`src/rtl/sw_dispatch_credit_ctrl_pkg.sv`:
```
// Shared constants and types for the Select/Wakeup dispatch admission controller.
package sw_dispatch_credit_ctrl_pkg;

  // Default RS sizes; these match the entry counts used by the RS allocators.
  localparam int unsigned ALU_ENT_NUM_DEF  = 8;
  localparam int unsigned LDST_ENT_NUM_DEF = 4;
  localparam int unsigned HOLD_TIMEOUT_DEF = 16;

  typedef enum logic [1:0] {
    ST_RUN   = 2'd0,
    ST_HOLD  = 2'd1,
    ST_FLUSH = 2'd2
  } dp_state_e;

  // Credit counter width: enough to hold the larger RS entry count itself.
  function automatic int unsigned cnt_width(input int unsigned a, input int unsigned b);
    return $clog2((a > b) ? a : b) + 1;
  endfunction

  // Number of valid slots whose class flag matches (0..2).
  function automatic logic [1:0] slot_count(input logic v1, input logic c1,
                                            input logic v2, input logic c2);
    return {1'b0, v1 & c1} + {1'b0, v2 & c2};
  endfunction

endpackage

```
`src/rtl/sw_dispatch_credit_ctrl_if.sv`:
```
// Dispatch-side bundle between the decode slots, the RS issue feedback and
// the admission controller.
interface sw_dispatch_credit_ctrl_if #(
  parameter int unsigned CNT_W = 4
);
  logic             dp_valid_1_i;
  logic             dp_valid_2_i;
  logic             dp_is_mem_1_i;
  logic             dp_is_mem_2_i;
  logic             dp_stall_i;
  logic             kill_dp_i;
  logic             alu_issue_i;
  logic             mem_issue_i;
  logic [1:0]       alu_req_num_o;
  logic [1:0]       mem_req_num_o;
  logic             stall_dp_o;
  logic [CNT_W-1:0] alu_credit_o;
  logic [CNT_W-1:0] mem_credit_o;
  logic             deadlock_o;

  modport master (
    output dp_valid_1_i, dp_valid_2_i, dp_is_mem_1_i, dp_is_mem_2_i,
           dp_stall_i, kill_dp_i, alu_issue_i, mem_issue_i,
    input  alu_req_num_o, mem_req_num_o, stall_dp_o,
           alu_credit_o, mem_credit_o, deadlock_o
  );

  modport slave (
    input  dp_valid_1_i, dp_valid_2_i, dp_is_mem_1_i, dp_is_mem_2_i,
           dp_stall_i, kill_dp_i, alu_issue_i, mem_issue_i,
    output alu_req_num_o, mem_req_num_o, stall_dp_o,
           alu_credit_o, mem_credit_o, deadlock_o
  );
endinterface

```
`src/rtl/sw_credit_counter.sv`:
```
// Free-entry credit register for one reservation station.
module sw_credit_counter #(
  parameter int unsigned N     = 8,
  parameter int unsigned CNT_W = 4
) (
  input  logic             clk_i,
  input  logic             reset_i,
  input  logic             reload_i,
  input  logic [1:0]       take_i,
  input  logic             give_i,
  output logic [CNT_W-1:0] credit_o
);

  // Reload to full on flush, otherwise net grants against issue returns.
  always_ff @(posedge clk_i) begin
    if (!reset_i)
      credit_o <= CNT_W'(N);
    else if (reload_i)
      credit_o <= CNT_W'(N);
    else
      credit_o <= credit_o - CNT_W'(take_i) + CNT_W'(give_i);
  end

endmodule

```
`src/rtl/sw_dispatch_credit_ctrl.sv`:
```
// Dispatch admission controller: classifies the two dispatch slots, grants the
// pair all-or-nothing against registered RS credits, and sequences RUN/HOLD/FLUSH
// with a sticky deadlock flag for overly long holds.
module sw_dispatch_credit_ctrl
  import sw_dispatch_credit_ctrl_pkg::*;
#(
  parameter int unsigned ALU_ENT_NUM  = ALU_ENT_NUM_DEF,
  parameter int unsigned LDST_ENT_NUM = LDST_ENT_NUM_DEF,
  parameter int unsigned HOLD_TIMEOUT = HOLD_TIMEOUT_DEF,
  parameter int unsigned CNT_W        = cnt_width(ALU_ENT_NUM, LDST_ENT_NUM)
) (
  input logic                      clk_i,
  input logic                      reset_i,
  sw_dispatch_credit_ctrl_if.slave dp
);

  localparam int unsigned HC_W = $clog2(HOLD_TIMEOUT + 1);

  dp_state_e        state, state_next;
  logic [HC_W-1:0]  hold_cnt;
  logic [1:0]       need_alu, need_mem;
  logic [CNT_W-1:0] alu_credit, mem_credit;
  logic             fit, grant, stall, not_flush, reload;

  // Slot classification, fit check on registered credits, grant and stall.
  always_comb begin
    need_alu  = slot_count(dp.dp_valid_1_i, ~dp.dp_is_mem_1_i,
                           dp.dp_valid_2_i, ~dp.dp_is_mem_2_i);
    need_mem  = slot_count(dp.dp_valid_1_i, dp.dp_is_mem_1_i,
                           dp.dp_valid_2_i, dp.dp_is_mem_2_i);
    fit       = (CNT_W'(need_alu) <= alu_credit) && (CNT_W'(need_mem) <= mem_credit);
    not_flush = (state != ST_FLUSH);
    grant     = not_flush & ~dp.dp_stall_i & ~dp.kill_dp_i & fit & dp.dp_valid_1_i;
    stall     = dp.dp_valid_1_i & ~fit & not_flush & ~dp.kill_dp_i;
  end

  // Next-state selection; kill overrides every other transition.
  always_comb begin
    state_next = state;
    if (dp.kill_dp_i) begin
      state_next = ST_FLUSH;
    end else begin
      case (state)
        ST_RUN:   if (stall) state_next = ST_HOLD;
        ST_HOLD:  if (grant) state_next = ST_RUN;
        ST_FLUSH: state_next = ST_RUN;
        default:  state_next = ST_RUN;
      endcase
    end
  end

  // State register.
  always_ff @(posedge clk_i) begin
    if (!reset_i) state <= ST_RUN;
    else          state <= state_next;
  end

  // Hold cycle counter: counts consecutive HOLD cycles, saturating, zero elsewhere.
  always_ff @(posedge clk_i) begin
    if (!reset_i)
      hold_cnt <= '0;
    else if (state != ST_HOLD || state_next != ST_HOLD)
      hold_cnt <= '0;
    else if (hold_cnt != HC_W'(HOLD_TIMEOUT))
      hold_cnt <= hold_cnt + HC_W'(1);
  end

  // Sticky deadlock flag, set by the HOLD_TIMEOUT-th consecutive HOLD cycle.
  always_ff @(posedge clk_i) begin
    if (!reset_i)
      dp.deadlock_o <= 1'b0;
    else if (state == ST_HOLD && hold_cnt >= HC_W'(HOLD_TIMEOUT - 1))
      dp.deadlock_o <= 1'b1;
  end

  // Issue returns in the kill cycle and the FLUSH cycle are swallowed by the reload.
  assign reload = dp.kill_dp_i | (state == ST_FLUSH);

  assign dp.alu_req_num_o = grant ? need_alu : 2'd0;
  assign dp.mem_req_num_o = grant ? need_mem : 2'd0;
  assign dp.stall_dp_o    = stall;
  assign dp.alu_credit_o  = alu_credit;
  assign dp.mem_credit_o  = mem_credit;

  sw_credit_counter #(.N(ALU_ENT_NUM), .CNT_W(CNT_W)) u_alu_credit (
    .clk_i    (clk_i),
    .reset_i  (reset_i),
    .reload_i (reload),
    .take_i   (dp.alu_req_num_o),
    .give_i   (dp.alu_issue_i),
    .credit_o (alu_credit)
  );

  sw_credit_counter #(.N(LDST_ENT_NUM), .CNT_W(CNT_W)) u_mem_credit (
    .clk_i    (clk_i),
    .reset_i  (reset_i),
    .reload_i (reload),
    .take_i   (dp.mem_req_num_o),
    .give_i   (dp.mem_issue_i),
    .credit_o (mem_credit)
  );

endmodule
```
`src/flat_wrapper.sv`:
```
// flat-port wrapper written by rule: the top's interface ports become plain ports
module sw_dispatch_credit_ctrl_flat import sw_dispatch_credit_ctrl_pkg::*;
#(
  parameter int unsigned ALU_ENT_NUM  = ALU_ENT_NUM_DEF,
  parameter int unsigned LDST_ENT_NUM = LDST_ENT_NUM_DEF,
  parameter int unsigned HOLD_TIMEOUT = HOLD_TIMEOUT_DEF,
  parameter int unsigned CNT_W        = cnt_width(ALU_ENT_NUM, LDST_ENT_NUM)
)
  (clk_i, reset_i, dp_dp_valid_1_i, dp_dp_valid_2_i, dp_dp_is_mem_1_i, dp_dp_is_mem_2_i, dp_dp_stall_i, dp_kill_dp_i, dp_alu_issue_i, dp_mem_issue_i, dp_alu_req_num_o, dp_mem_req_num_o, dp_stall_dp_o, dp_alu_credit_o, dp_mem_credit_o, dp_deadlock_o);
  sw_dispatch_credit_ctrl_if #(.CNT_W(CNT_W)) dp_i ();
  input logic clk_i;
  input logic reset_i;
  input wire logic [$bits(dp_i.dp_valid_1_i)-1:0] dp_dp_valid_1_i;
  input wire logic [$bits(dp_i.dp_valid_2_i)-1:0] dp_dp_valid_2_i;
  input wire logic [$bits(dp_i.dp_is_mem_1_i)-1:0] dp_dp_is_mem_1_i;
  input wire logic [$bits(dp_i.dp_is_mem_2_i)-1:0] dp_dp_is_mem_2_i;
  input wire logic [$bits(dp_i.dp_stall_i)-1:0] dp_dp_stall_i;
  input wire logic [$bits(dp_i.kill_dp_i)-1:0] dp_kill_dp_i;
  input wire logic [$bits(dp_i.alu_issue_i)-1:0] dp_alu_issue_i;
  input wire logic [$bits(dp_i.mem_issue_i)-1:0] dp_mem_issue_i;
  output wire logic [$bits(dp_i.alu_req_num_o)-1:0] dp_alu_req_num_o;
  output wire logic [$bits(dp_i.mem_req_num_o)-1:0] dp_mem_req_num_o;
  output wire logic [$bits(dp_i.stall_dp_o)-1:0] dp_stall_dp_o;
  output wire logic [$bits(dp_i.alu_credit_o)-1:0] dp_alu_credit_o;
  output wire logic [$bits(dp_i.mem_credit_o)-1:0] dp_mem_credit_o;
  output wire logic [$bits(dp_i.deadlock_o)-1:0] dp_deadlock_o;
  assign dp_i.dp_valid_1_i = dp_dp_valid_1_i;
  assign dp_i.dp_valid_2_i = dp_dp_valid_2_i;
  assign dp_i.dp_is_mem_1_i = dp_dp_is_mem_1_i;
  assign dp_i.dp_is_mem_2_i = dp_dp_is_mem_2_i;
  assign dp_i.dp_stall_i = dp_dp_stall_i;
  assign dp_i.kill_dp_i = dp_kill_dp_i;
  assign dp_i.alu_issue_i = dp_alu_issue_i;
  assign dp_i.mem_issue_i = dp_mem_issue_i;
  assign dp_alu_req_num_o = dp_i.alu_req_num_o;
  assign dp_mem_req_num_o = dp_i.mem_req_num_o;
  assign dp_stall_dp_o = dp_i.stall_dp_o;
  assign dp_alu_credit_o = dp_i.alu_credit_o;
  assign dp_mem_credit_o = dp_i.mem_credit_o;
  assign dp_deadlock_o = dp_i.deadlock_o;
  sw_dispatch_credit_ctrl #(.ALU_ENT_NUM(ALU_ENT_NUM), .LDST_ENT_NUM(LDST_ENT_NUM), .HOLD_TIMEOUT(HOLD_TIMEOUT), .CNT_W(CNT_W)) u_core (.clk_i(clk_i), .reset_i(reset_i), .dp(dp_i));
endmodule
```
`config.mk`:
```
export PLATFORM = asap7
export DESIGN_NAME = sw_dispatch_credit_ctrl_flat
export DESIGN_NICKNAME = d
export VERILOG_FILES = /design/src/rtl/sw_dispatch_credit_ctrl_pkg.sv /design/src/rtl/sw_dispatch_credit_ctrl_if.sv /design/src/rtl/sw_credit_counter.sv /design/src/rtl/sw_dispatch_credit_ctrl.sv /design/src/flat_wrapper.sv
export SDC_FILE = /design/constraint.sdc
export NUM_CORES = 1
export LEC_CHECK = 0
export ABC_AREA = 1
export BUFFER_PORTS_ARGS = -buffer_cell BUFx2_ASAP7_75t_R
export CAP_MARGIN = 20
export CORE_ASPECT_RATIO = 1.4
export CORE_UTILIZATION = 61
export CORNER = TC
export CTS_CLUSTER_DIAMETER = 40
export CTS_CLUSTER_SIZE = 12
export DETAILED_ROUTE_END_ITERATION = 12
export PLACE_DENSITY = 0.92
export SETUP_SLACK_MARGIN = 50.0
export SYNTH_ARGS = -nofsm -noshare
export SYNTH_HDL_FRONTEND = slang
export SYNTH_SLANG_ARGS = --single-unit
```
`constraint.sdc`:
```
# times in ps, capacitances in fF
create_clock -name clk_i -period 762 [get_ports clk_i]
set_input_delay 76.2 -clock clk_i [delete_from_list [all_inputs] [get_ports clk_i]]
set_output_delay 76.2 -clock clk_i [all_outputs]
set_load 10 [all_outputs]
```
==> results of run 1 <==
-- critical path: stages (launching register included) --
cell,delay (ps)
DFFHQNx1_ASAP7_75t_R,59
INVx1_ASAP7_75t_R,16
AND2x2_ASAP7_75t_R,25
OR4x2_ASAP7_75t_R,48
INVx1_ASAP7_75t_R,21
NAND3x2_ASAP7_75t_R,26
NOR2x1_ASAP7_75t_R,16
BUFx2_ASAP7_75t_R,39
-- layout by cell type (no fill, tap or decap), types with 7 or more instances in the layout --
cell and instances:
INVx1_ASAP7_75t_R 26, BUFx2_ASAP7_75t_R 26, NAND2x1_ASAP7_75t_R 23, DFFHQNx1_ASAP7_75t_R 16, NOR2x1_ASAP7_75t_R 15, AOI21x1_ASAP7_75t_R 14
OAI21x1_ASAP7_75t_R 12, AND3x1_ASAP7_75t_R 11, INVx2_ASAP7_75t_R 8, AND2x2_ASAP7_75t_R 8, NAND2x2_ASAP7_75t_R 7
-- cell usage after synthesis --
| master | count |
|---|---|
| AND2x2_ASAP7_75t_R | 8 |
| FAx1_ASAP7_75t_R | 2 |
| NOR2x1_ASAP7_75t_R | 15 |
| OR3x2_ASAP7_75t_R | 1 |
| NOR3x2_ASAP7_75t_R | 1 |
| XOR2x2_ASAP7_75t_R | 5 |
| OA21x2_ASAP7_75t_R | 3 |
| AND3x1_ASAP7_75t_R | 11 |
| INVx2_ASAP7_75t_R | 8 |
| INVx3_ASAP7_75t_R | 1 |
| AOI21x1_ASAP7_75t_R | 14 |
| OR3x1_ASAP7_75t_R | 4 |
| NOR2x2_ASAP7_75t_R | 5 |
| INVx1_ASAP7_75t_R | 26 |
| NAND3x2_ASAP7_75t_R | 1 |
| NOR3x1_ASAP7_75t_R | 2 |
| OAI21x1_ASAP7_75t_R | 12 |
| AND3x2_ASAP7_75t_R | 1 |
| OR4x2_ASAP7_75t_R | 1 |
| NAND2x2_ASAP7_75t_R | 7 |
| NAND2x1_ASAP7_75t_R | 23 |
| DFFHQNx1_ASAP7_75t_R | 16 |
| AO21x1_ASAP7_75t_R | 1 |
| OR2x2_ASAP7_75t_R | 1 |
| AND2x4_ASAP7_75t_R | 1 |
-- state kept, by name (all words and copies together) (netlist names) --
signal and count:
u_core.dp.deadlock_o 1, u_core.hold_cnt 5, u_core.state 2, u_core.u_alu_credit.credit_o 4, u_core.u_mem_credit.credit_o 4
-- worst paths after layout --
kind,cells past startpoint,startpoint,to,slack [ps]
setup / recovery,7,u_core.state[1],dp_alu_req_num_o[1],390
hold / removal,2,reset_i,u_core.dp.deadlock_o,47
setup reg to reg,10,u_core.state[1],u_core.u_alu_credit.credit_o[2],405
hold reg to reg,2,u_core.dp.deadlock_o,u_core.dp.deadlock_o,68
-- stage by stage --
step / area [sq um] / power [mW] / worst slack, ps / std cells
finish: 22.9 / 0.0543 / 390 / 245
global route: 22.9 / 0.0558 / 378 / 245
CTS: 22.9 / 0.0545 / 389 / 245
detailed placement: 22.6 / 0.0408 / 355 / 241
global placement: 22.6 / 0.0405 / 364 / 241
floorplan: 19.5 / 0.0377 / 395 / 170
-- cell type report --
cell class / count / area share, %
clock buffer: 4 / 1.46
inverter: 35 / 7.31
multi-input combinational: 119 / 57.5
sequential: 16 / 20.3
tap: 48 / 6.10
timing repair buffer: 23 / 7.31
-- metal layers --
layer / track usage (%) / vias up
M4: 2.85 / 15
M6: 0 / 0
M2: 13.7 / 745
M7: 0 / -
M5: 2.04 / 0
M3: 17.2 / 54
M1: - / 575
-- power by group --
part	internal, mW	leakage [nW]	total (mW)	switching (mW)
clock	0.00645	0.341	0.0147	0.00820
combinational	0.00468	16.7	0.0140	0.00933
sequential	0.0252	3.51	0.0256	0.000428
-- kinds of logic after synthesis --
group                      share of synthesized area (%)
xor gates and xnor gates                            4.11
and+or+nand+nor                                     43.8
adders and majority gates                           2.09
AOI/OAI and AO/OA                                   17.6
DFF                                                 23.9
buffers and inverters                               8.59
==> results.md, run 1 <==
CTS:
- The quantity of gates resized following cts is 0.
- The clock buffer count from CTS is 3.
- The cell at the root of the clock tree is BUFx2_ASAP7_75t_R.
- The quantity of hold-fixing buffers added after cts is 0.
- After clock tree synthesis, the clock-pin slew on the worst setup and hold paths is ~29 ps.
- The H-tree depth is 1.
- The number of buffers inserted by post-CTS setup repair is 0.
- The clock insertion delay at the later pin of the skew report is roughly 45 ps.
- The clock tree from TritonCTS is done.
- CTS saw 16 sinks.
- The maximum clock insertion buffer count is 2.

STA:
- The number of max-slew violations in the final report is 0.
- On the final layout, the worst hold slack is about 47 ps.
- The time the worst path needs with I/O delays and setup is ~370 ps.
- The clock tree skew after final layout is about 3.7 ps.
- The tightest slew margin relative to the limit is 81.3%.
- After layout, the worst path uses approximately half of the clock period.
- The setup total negative slack is 0 ps.
- Setup repair after global routing left no endpoint under its margin.
- The slew of the pin with the lowest slew margin is ~60 ps.
- The number of setup violations in the final report is 0.
- The total count of hold-check failures in the final report was 0.
- The maximum achievable frequency is 2.69 GHz.

Layout:
- The sequential cells in the finished layout cover a total of about 4.7 sq um.
- The post-route netlist has between 30% and 40% of its cells at a drive strength greater than 1.
- The final antenna diode count is 0.
- From synthesis to final layout, the design area changed by 17.5%.
- The fill cell instance count of the final layout is around 160.
- The utilization of the core after routing is between 70 and 80%.
- The net total in the final layout is between 200 and 250.
- The multi-input logic area is 13.2 sq um.

Die:
- The top-level I/O count is 24.
- The die is between 6 and 7 um wide.
- The die height is between 8 and 9 um.
- The number of core rows is 24.
- The effective utilization at floorplan is approximately 63%.
- The die covers 58.9 sq um.
- The area inside the core boundary is 30.8 sq um.

Setup path:
- Data on the critical path is required at its endpoint by approximately 690 ps.
- Along the worst path, the maximum fanout reaches 9.
- The arrival time reported for the critical path endpoint is 296 ps.
- The kind of start point of the critical path is a flop.
- The critical path is of the reg -> out type.
- The sort of element at the end of the critical path is an output port.

Synth:
- The synthesis-stage register bit count is 16.
- The average instance in the mapped netlist occupies roughly 0.11 sq um.
- The area share of the leading cell type in the synthesized netlist is a little under a quarter.
- The cell area that synthesis handed to floorplanning was 19.5 sq um.
- In the synthesized netlist, the number of instances is 170.
- The largest area contributor in the synthesized netlist is DFFHQNx1_ASAP7_75t_R.
- The part of the Yosys area used for sequential elements is a little under a quarter.
- The total of warnings raised by yosys is 1.
- Synthesis produced a netlist with a net count of 182.
- Yosys attributes the largest share of cell area to DFFHQNx1_ASAP7_75t_R, NAND2x1_ASAP7_75t_R, AOI21x1_ASAP7_75t_R, OAI21x1_ASAP7_75t_R, NOR2x1_ASAP7_75t_R.
- The netlist uses 25 different library cells.

Outcome:
- The flow ran to the end, and the final reports show no timing, DRC or antenna violations.

Placement:
- The congestion estimate from routability-driven global placement came to 0.490.
- In this run the tool buffered the top-level ports with 23 buffer cells.
- Detailed placement ended at an HPWL of between 200 and 300 um.

Route:
- The post-detailed-route count of antenna-violating nets is 0.
- The first detailed-routing pass took 2 iterations.
- The final routed wire length divided by cell count is between 1 and 1.5 um.
- After detailed routing, the total wire length is ~330 um.
- In the detailed route, the total length drawn on M4 is about 26 um.
- The highest metal layer with signal wires is M5.
- The total routed wire length on the M2 layer is slightly above 100 um.
- The count of vias placed by the detailed router is 1389.
- In this run, the number of DRC markers left after iteration 0 of detailed routing was 11.
- Wire segments on M3 add up to 188 um in the final route.
- After detailed routing, the number of remaining DRC violations is 0.
- The number of vias per cell is roughly 5.7.

Hold path:
- The path class of the tightest hold or removal check is in -> reg.

Global routing:
- The first global-routing pass estimated around 570 um of wire.
- The maximum number of pins on one net before global-route repair is 10.
- The global-route total usage across every layer is about 7.5%.
- The total grt overflow is 0.
- The via count of the first global-routing pass is 1438.

Power:
- In this run the power density over the cells is 2370 nW/um^2.
- Across the VDD grid, the largest voltage drop is between 1 and 1.5 mV.
- Summed over all cells, the static leakage comes to just over 20 nW.

Flow run:
- The number of maximum-capacitance constraint violations is 0.
Power figures use the tool's default switching activity.
==> run 2, diff against run 1 <==
- CORE_UTILIZATION: 61 -> 57
- PLACE_DENSITY: 0.92 -> 0.87
- clock period: 762 -> 370 ps (I/O delays scaled with it)
==> results.md, run 2 (synthesized netlist as in run 1, its figures left out) <==
Layout:
- The flip-flop count of the largest register, all copies and words added is 5 (unchanged).
- The largest registers in the layout are u_core.hold_cnt (5), u_core.u_alu_credit.credit_o (4), u_core.u_mem_credit.credit_o (4).
- Leaving out fill and tap cells, the most frequent cell in the layout is NAND2x1_ASAP7_75t_R.
- The area growth from synthesis to layout is 27.0%.
- The register ranked first by flip-flop count is u_core.hold_cnt.
- The post-route standard cell area excluding fillers is 24.8 sq um (+8.1%).
- The utilization of the core after routing was 74.8% (+0.29 points).
- The share of cells above drive strength 1 is 43.6% (+7.6 points).
- In the layout the commonest cells are NAND2x1_ASAP7_75t_R, BUFx2_ASAP7_75t_R, INVx1_ASAP7_75t_R.
- The net total in the final layout is 225 (+7.1%).
- The count of placed standard cells in the final layout, fillers left out was 261 (+6.5%).
- The final antenna diode count is 0 (unchanged).

STA:
- The setup total negative slack is 0 ps (unchanged).
- The number of setup violations in the final report is 0 (unchanged).
- The slew of the pin with the lowest slew margin is 53.9 ps (-6.02 ps).
- The worst path needs 326 ps of the cycle, external delays included.
- The clock tree skew after final layout is 2.95 ps (-0.757 ps).
- The final worst-path cycle share is between 80 and 90%.
- The worst hold slack after final layout is 10.2 ps (-37.2 ps).
- The number of max-slew violations in the final report is 0 (unchanged).
- Setup repair after global routing could not meet its margin everywhere.
- The tightest slew margin relative to the limit was 83.2% (+1.9 points).
- The maximum achievable frequency is 3.07 GHz.
- The minimum setup slack in the final design is 44.5 ps (-345 ps).
- The total count of hold-check failures in the final report is 0 (unchanged).

Power:
- The leakage dissipation came to 24.8 nW (+21%).
- The power per cell area came to 4360 nW/um^2 (+84%).
- The net switching power figure came to 0.0358 mW (+99%).
- The sequential group share of total power is 48.9% (+1.7 points).
- The combinational group share of total power is 29.7% (+3.9 points).
- The internal power summed over all cells came to 0.0723 mW (+99%).
- The maximum resistive drop on vdd is 2.29 mV (+100%).
- The power consumption is 0.108 mW (+99%).
- The switching part of the total power is 33.1% (+0.064 points).
- The part of the power in the clock network is 21.4% (-5.6 points).

Setup path:
- The worst setup path is launched from a flop.
- The worst setup path is of the reg -> reg kind.
- The worst-path maximum fanout is 6 (-3).
- The endpoint required time on the critical path is 401 ps (-285 ps).
- The number of cell instances on the worst register-to-register path is 12 (+2).
- The arrival time reported for the critical path endpoint is 357 ps (+61 ps).
- The worst setup path is captured at a flop.

Die:
- The number of core rows came to 25 (+4.2%).
- The width of the die is 6.95 um (+2.4%).
- The effective utilization at floorplan came to 58.9% (-4.5 points).
- The top-level I/O count was 24 (unchanged).
- The area enclosed by the die boundary is 62.0 sq um (+5.2%).
- The die height is 8.92 um (+2.7%).
- The area inside the core boundary was 33.2 sq um (+7.7%).

Route:
- The total wire length after detailed routing is 354 um (+7.3%).
- The count of vias placed by the detailed router was 1426 (+2.7%).
- The final routed wire length divided by cell count came to 1.36 um (+0.70%).
- The count of routing violations after the opening detailed-route iteration is 4 (-7).
- The iteration count of the initial detailed-routing pass was 2 (unchanged).
- The DRC violations left is 0 (unchanged).
- The number of vias per cell was 5.46 (-3.6%).
- The post-detailed-route count of antenna-violating nets was 0 (unchanged).

Outcome:
- The flow ran to the end, and the final reports show no timing, DRC or antenna violations.

Flow run:
- The number of maximum-capacitance constraint violations was 0 (unchanged).

Hold path:
- The cell depth of the worst min-delay path is 2 (unchanged).
- The min-delay analysis places its worst path in the category in -> reg.

Placement:
- The final weighted congestion in routability-driven placement was 0.501 (+2.3%).
- The area after detailed placement is 22.9 sq um (+1.4%).
- The placement-stage worst setup slack is 18.4 ps (-337 ps).
- The placed wire-length estimate after detailed placement is 294 um (about the same).
- The number of input and output port buffers inserted is 23 (unchanged).
- The cell count after placement is 245 (+1.7%).

CTS:
- The total clock sinks is 16 (unchanged).
- The maximum clock insertion buffer count is 2 (unchanged).
- The H-tree depth is 1 (unchanged).
- The clock-pin slew on the worst setup and hold paths was 26 ps (-3 ps).
- The clock buffer count from CTS came to 3 (unchanged).
- The root buffer cell chosen for the clock tree is BUFx2_ASAP7_75t_R.
- TritonCTS built the clock tree.
- The clock insertion delay at the later pin of the skew report is 43 ps (-2 ps).

Global routing:
- The total grt overflow is 0 (unchanged).
- The via count of the first global-routing pass is 1461 (+1.6%).
- The global-route total usage across every layer is 7.44% (-0.066 points).
- The maximum number of pins on one net before global-route repair is 9 (-1).
- The wire length of the first global-routing pass is 597 um (+4.4%).
## run 2: cell types whose count changed in the layout (fill, tap and decap cells not counted), sizes merged
cell,before,now
BUF,27,41
## run 2: area by class of cell
class                           count  area (sq um)
Multi-Input combinational cell    119          13.3
Inverter                           35          1.79
Fill cell                         187          8.37
Timing Repair Buffer               38          3.37
Tap cell                           50          1.46
Sequential cell                    16          4.67
Clock buffer                        3         0.219
## run 2: final timing paths
check	startpoint	to	slack, ps
setup / recovery	u_core.u_alu_credit.credit_o[1]	u_core.u_alu_credit.credit_o[2]	44
hold / removal	reset_i	u_core.dp.deadlock_o	10
setup reg to reg	u_core.u_alu_credit.credit_o[1]	u_core.u_alu_credit.credit_o[2]	44
hold reg to reg	u_core.dp.deadlock_o	u_core.dp.deadlock_o	68
## run 2: timing repair
item                       CTS  global route
hold buffers                 0             0
setup endpoints to repair    4             9
gates resized for setup     12             3
setup buffers                7             6
pin swaps                    8            12
## run 2: worst max-delay path, cell delays in order, from the launching register on
cell                  delay (ps)
DFFHQNx1_ASAP7_75t_R          67
INVx3_ASAP7_75t_R             19
NOR2x2_ASAP7_75t_R            17
INVx1_ASAP7_75t_R             12
AOI21x1_ASAP7_75t_R           18
NOR3x2_ASAP7_75t_R            29
NAND2x1_ASAP7_75t_R           20
INVx2_ASAP7_75t_R             15
OAI21x1_ASAP7_75t_R           21
FAx1_ASAP7_75t_R              26
BUFx3_ASAP7_75t_R             26
NAND2x1_ASAP7_75t_R           12
AND3x2_ASAP7_75t_R            29
## run 2: layer usage
metal	track usage (%)	wire length, um	share of wire, %
M3	18.5	213	60
M5	2.40	8	2.3
M2	12.5	109	31
M4	1.98	23	6.5
M7	0	0	0
M6	0	0	0
## run 2: power groups by stage
| stage | clock, mW | combinational (mW) | sequential [mW] |
|---|---|---|---|
| 3_3_place_gp | 0 | 0.0288 | 0.0551 |
| 3_5_place_dp | 0 | 0.0291 | 0.0552 |
| 6_report | 0.0231 | 0.0321 | 0.0529 |
| 5_1_grt | 0.0248 | 0.0334 | 0.0530 |
| 2_1_floorplan | 0 | 0.0228 | 0.0551 |
| 4_1_cts | 0.0236 | 0.0312 | 0.0530 |
==> run 3, diff against run 2 <==
--- a/config.mk
+++ b/config.mk
@@ -10,4 +10,5 @@
 export CAP_MARGIN = 20
 export CORE_ASPECT_RATIO = 1.4
+export CORE_MARGIN = 2
 export CORE_UTILIZATION = 57
 export CORNER = TC
==> constraint.sdc (replaced) <==
# times in ps, capacitances in fF
create_clock -name clk_i -period 370 [get_ports clk_i]
set_input_delay 74 -clock clk_i [delete_from_list [all_inputs] [get_ports clk_i]]
set_output_delay 74 -clock clk_i [all_outputs]
set_load 5 [all_outputs]
==> results.md, run 3 (synthesized netlist as in run 1, its figures left out) <==
Global routing:
- The maximum number of pins on one net before global-route repair came to 10 (+1).
- The total grt overflow is 0 (unchanged).
- The wire length of the first global-routing pass is 795 um (+33%).
- The global-route total usage across every layer is 6.33% (-1.1 points).
- The via count of the first global-routing pass is 1740 (+19%).

Route:
- The iteration count of the initial detailed-routing pass came to 3 (+1).
- The count of routing violations after the opening detailed-route iteration is 9 (+5).
- The post-detailed-route count of antenna-violating nets is 0 (unchanged).
- The sum of M3 wire segment lengths after detailed routing came to 338 um (+59%).
- The total routed wire length on the M2 layer came to 186 um (+71%).
- The final routed wire length divided by cell count is 1.96 um (+45%).
- The number of vias per cell is 5.93 (+8.5%).
- The DRC violations left was 0 (unchanged).
- The wire length on M4 is 44 um (+91%).
- The total wire length after detailed routing is 589 um (+66%).
- The count of vias placed by the detailed router is 1778 (+25%).

STA:
- The tightest slew margin relative to the limit came to 84.7% (+1.6 points).
- The minimum setup slack in the final design was 20.4 ps (-24.1 ps).
- The total count of hold-check failures in the final report came to 0 (unchanged).
- The number of max-slew violations in the final report is 0 (unchanged).
- Setup repair after global routing could not meet its margin everywhere.
- The maximum achievable frequency came to 2.86 GHz (-6.9%).
- The final worst-path cycle share came to 94.5% (+6.5 points).
- The slew of the pin with the lowest slew margin came to 48.8 ps (-5.06 ps).
- The clock tree skew after final layout is 3.61 ps (+0.664 ps).
- The number of setup violations in the final report came to 0 (unchanged).
- The time the worst path needs with I/O delays and setup is 350 ps (+24.1 ps).

Setup path:
- The critical path in this run is classified as reg -> out.
- STA classifies the critical path startpoint as a flop.
- The arrival time reported for the critical path endpoint was 276 ps (-81 ps).
- In this run the worst setup path begins at u_core.state[1].
- The critical path goes through INVx1 -> AND2x2 -> OR4x2 -> INVx2 -> NAND3x2 -> BUFx6f -> NOR2x2 -> BUFx6f.
- The kind of cell adding the most delay to the critical path is simple AND/OR/NAND/NOR gates.
- The sort of element at the end of the critical path is an output port.
- The critical path buffer and inverter count is 4 (unchanged).
- The endpoint required time on the critical path is 296 ps (-105 ps).
- The peak per-stage delay on the critical path is 59 ps (-8 ps).
- The worst-path maximum fanout was 4 (-2).
- The register-to-register path setup slack was 29 ps (-15 ps).
- The slowest stage cell on the critical path is DFFHQNx1_ASAP7_75t_R.
- The cell that appears most often on the critical path is BUFx6f_ASAP7_75t_R.
- The worst register-to-register path ends at u_core.u_mem_credit.credit_o[2].
- The startpoint identified for the worst register-to-register timing path is u_core.state[1].
- The number of cell instances on the worst register-to-register path is 12 (unchanged).

CTS:
- The clock insertion delay at the later pin of the skew report is 46 ps (+3 ps).
- The clock buffer count from CTS was 3 (unchanged).
- The quantity of hold-fixing buffers added after cts is 0 (unchanged).
- The tree is rooted in a BUFx2_ASAP7_75t_R.
- The total clock sinks is 16 (unchanged).
- The clock-pin slew on the worst setup and hold paths was 30 ps (+4 ps).
- The H-tree depth was 1 (unchanged).
- The clock tree from TritonCTS is done.
- The maximum clock insertion buffer count is 2 (unchanged).

Power:
- The part of the power in the clock network is 24.7% (+3.3 points).
- The switching part of the total power is 32.9% (-0.24 points).
- The leakage dissipation was 33.0 nW (+33%).
- The sequential group share of total power came to 41.7% (-7.2 points).
- The power consumption was 0.126 mW (+17%).
- The internal power summed over all cells is 0.0847 mW (+17%).
- The net switching power figure came to 0.0416 mW (+16%).
- The combinational group share of total power was 33.6% (+3.9 points).
- The power per cell area came to 4300 nW/um^2 (-1.3%).
- The maximum resistive drop on vdd is 1.77 mV (-23%).

Hold path:
- The worst hold-check path type is in -> reg.
- The cell depth of the worst min-delay path is 2 (unchanged).
- The worst hold endpoint is u_core.dp.deadlock_o.
- The startpoint identified for the worst hold timing path is reset_i.

Die:
- The top-level I/O count came to 24 (unchanged).
- The die height was 10.9 um (+22%).
- The area inside the core boundary is 32.8 sq um (-1.1%).
- The area enclosed by the die boundary is 97.7 sq um (+58%).
- The width of the die is 8.95 um (+29%).
- The number of core rows is 25 (unchanged).
- The effective utilization at floorplan is 59.5% (+0.65 points).

Placement:
- The final weighted congestion in routability-driven placement is 0.536 (+7.0%).
- The number of input and output port buffers inserted is 23 (unchanged).
- The placement-stage worst setup slack is -19.9 ps (-38.3 ps).
- The placed wire-length estimate after detailed placement is 355 um (+21%).

Layout:
- The flip-flop count of the largest register, all copies and words added came to 5 (unchanged).
- The final antenna diode count was 0 (unchanged).
- In the layout the commonest cells are BUFx3_ASAP7_75t_R, INVx1_ASAP7_75t_R, NAND2x1_ASAP7_75t_R.
- The largest registers in the layout are u_core.hold_cnt (5), u_core.u_alu_credit.credit_o (4), u_core.u_mem_credit.credit_o (4).
- The library cell used most frequently in the layout, excluding fill and tap cells, is BUFx3_ASAP7_75t_R.
- The net total in the final layout was 263 (+17%).
- The register ranked first by flip-flop count is u_core.hold_cnt.
- The post-synthesis to final-layout area growth is 50.4%.
- The share of cells above drive strength 1 is 54.4% (+11 points).

Outcome:
- The flow ran to the end, and the final reports show no timing, DRC or antenna violations.

Flow run:
- The number of maximum-capacitance constraint violations is 0 (unchanged).
-- run 3: cell types whose count changed in the layout (fill, tap and decap cells not counted), moves of 3 or more --
| cell | change |
|---|---|
| BUFx3_ASAP7_75t_R | +37 |
| BUFx6f_ASAP7_75t_R | +3 |
| BUFx2_ASAP7_75t_R | -5 |
| INVx3_ASAP7_75t_R | -4 |
| NAND2x2_ASAP7_75t_R | +5 |
| NAND2x1_ASAP7_75t_R | -5 |
-- run 3: timing repair --
item                                    4_1_cts  5_1_grt
endpoints found under the setup margin        9       11
cloned                                        0        0
gates resized for setup                      27       11
pin swaps                                    14       16
setup buffers                                18       10
-- run 3: worst max-delay path by stage --
stage / end / slack, ps / depth (start not counted)
final: dp_alu_req_num_o[1] / 20 / 8
after global routing: dp_alu_req_num_o[1] / 11 / 8
after floorplan: u_core.u_alu_credit.credit_o[2] / 23 / 11
after detailed placement: u_core.u_alu_credit.credit_o[2] / -20 / 13
after CTS: dp_mem_req_num_o[0] / 24 / 8
after global placement: u_core.u_alu_credit.credit_o[2] / -12 / 13
-- run 3: area by class of cell --
| class | count | area [sq um] |
|---|---|---|
| tap | 50 | 1.46 |
| timing repair buffer | 76 | 7.32 |
| multi-input combinational | 119 | 13.7 |
| sequential | 16 | 4.67 |
| inverter | 35 | 1.88 |
| clock buffer | 4 | 0.335 |
| fill | 104 | 3.44 |
-- run 3: through the flow --
step	instances	area [sq um]	hold WS (ps)	setup TNS [ps]	util (%)
floorplan	170	19.9	73.0	0	-
global placement	268	25.3	67.1	-32.1	77.0
detailed placement	268	25.3	69.2	-73.0	77.0
CTS	290	28.1	44.4	0	85.6
global route	300	29.4	40.4	0	89.5
finish	300	29.4	43.3	0	89.5
-- run 3: power by group through the flow --
stage | Sequential, mW | Clock, mW | Combinational (mW)
detailed placement | 0.0550 | 0 | 0.0336
CTS | 0.0528 | 0.0302 | 0.0389
floorplan | 0.0549 | 0 | 0.0217
global route | 0.0527 | 0.0331 | 0.0437
finish | 0.0527 | 0.0312 | 0.0425
global placement | 0.0550 | 0 | 0.0330
-- run 3: routing by layer --
layer  GRT usage [%]  vias up  part of all wire, %
M5              1.75        0                  3.2
M7                 0        -                    0
M4              1.69       17                  7.5
M1                 -      682                    -
M2              10.9      959                   32
M6                 0        0                    0
M3              15.5      120                   57
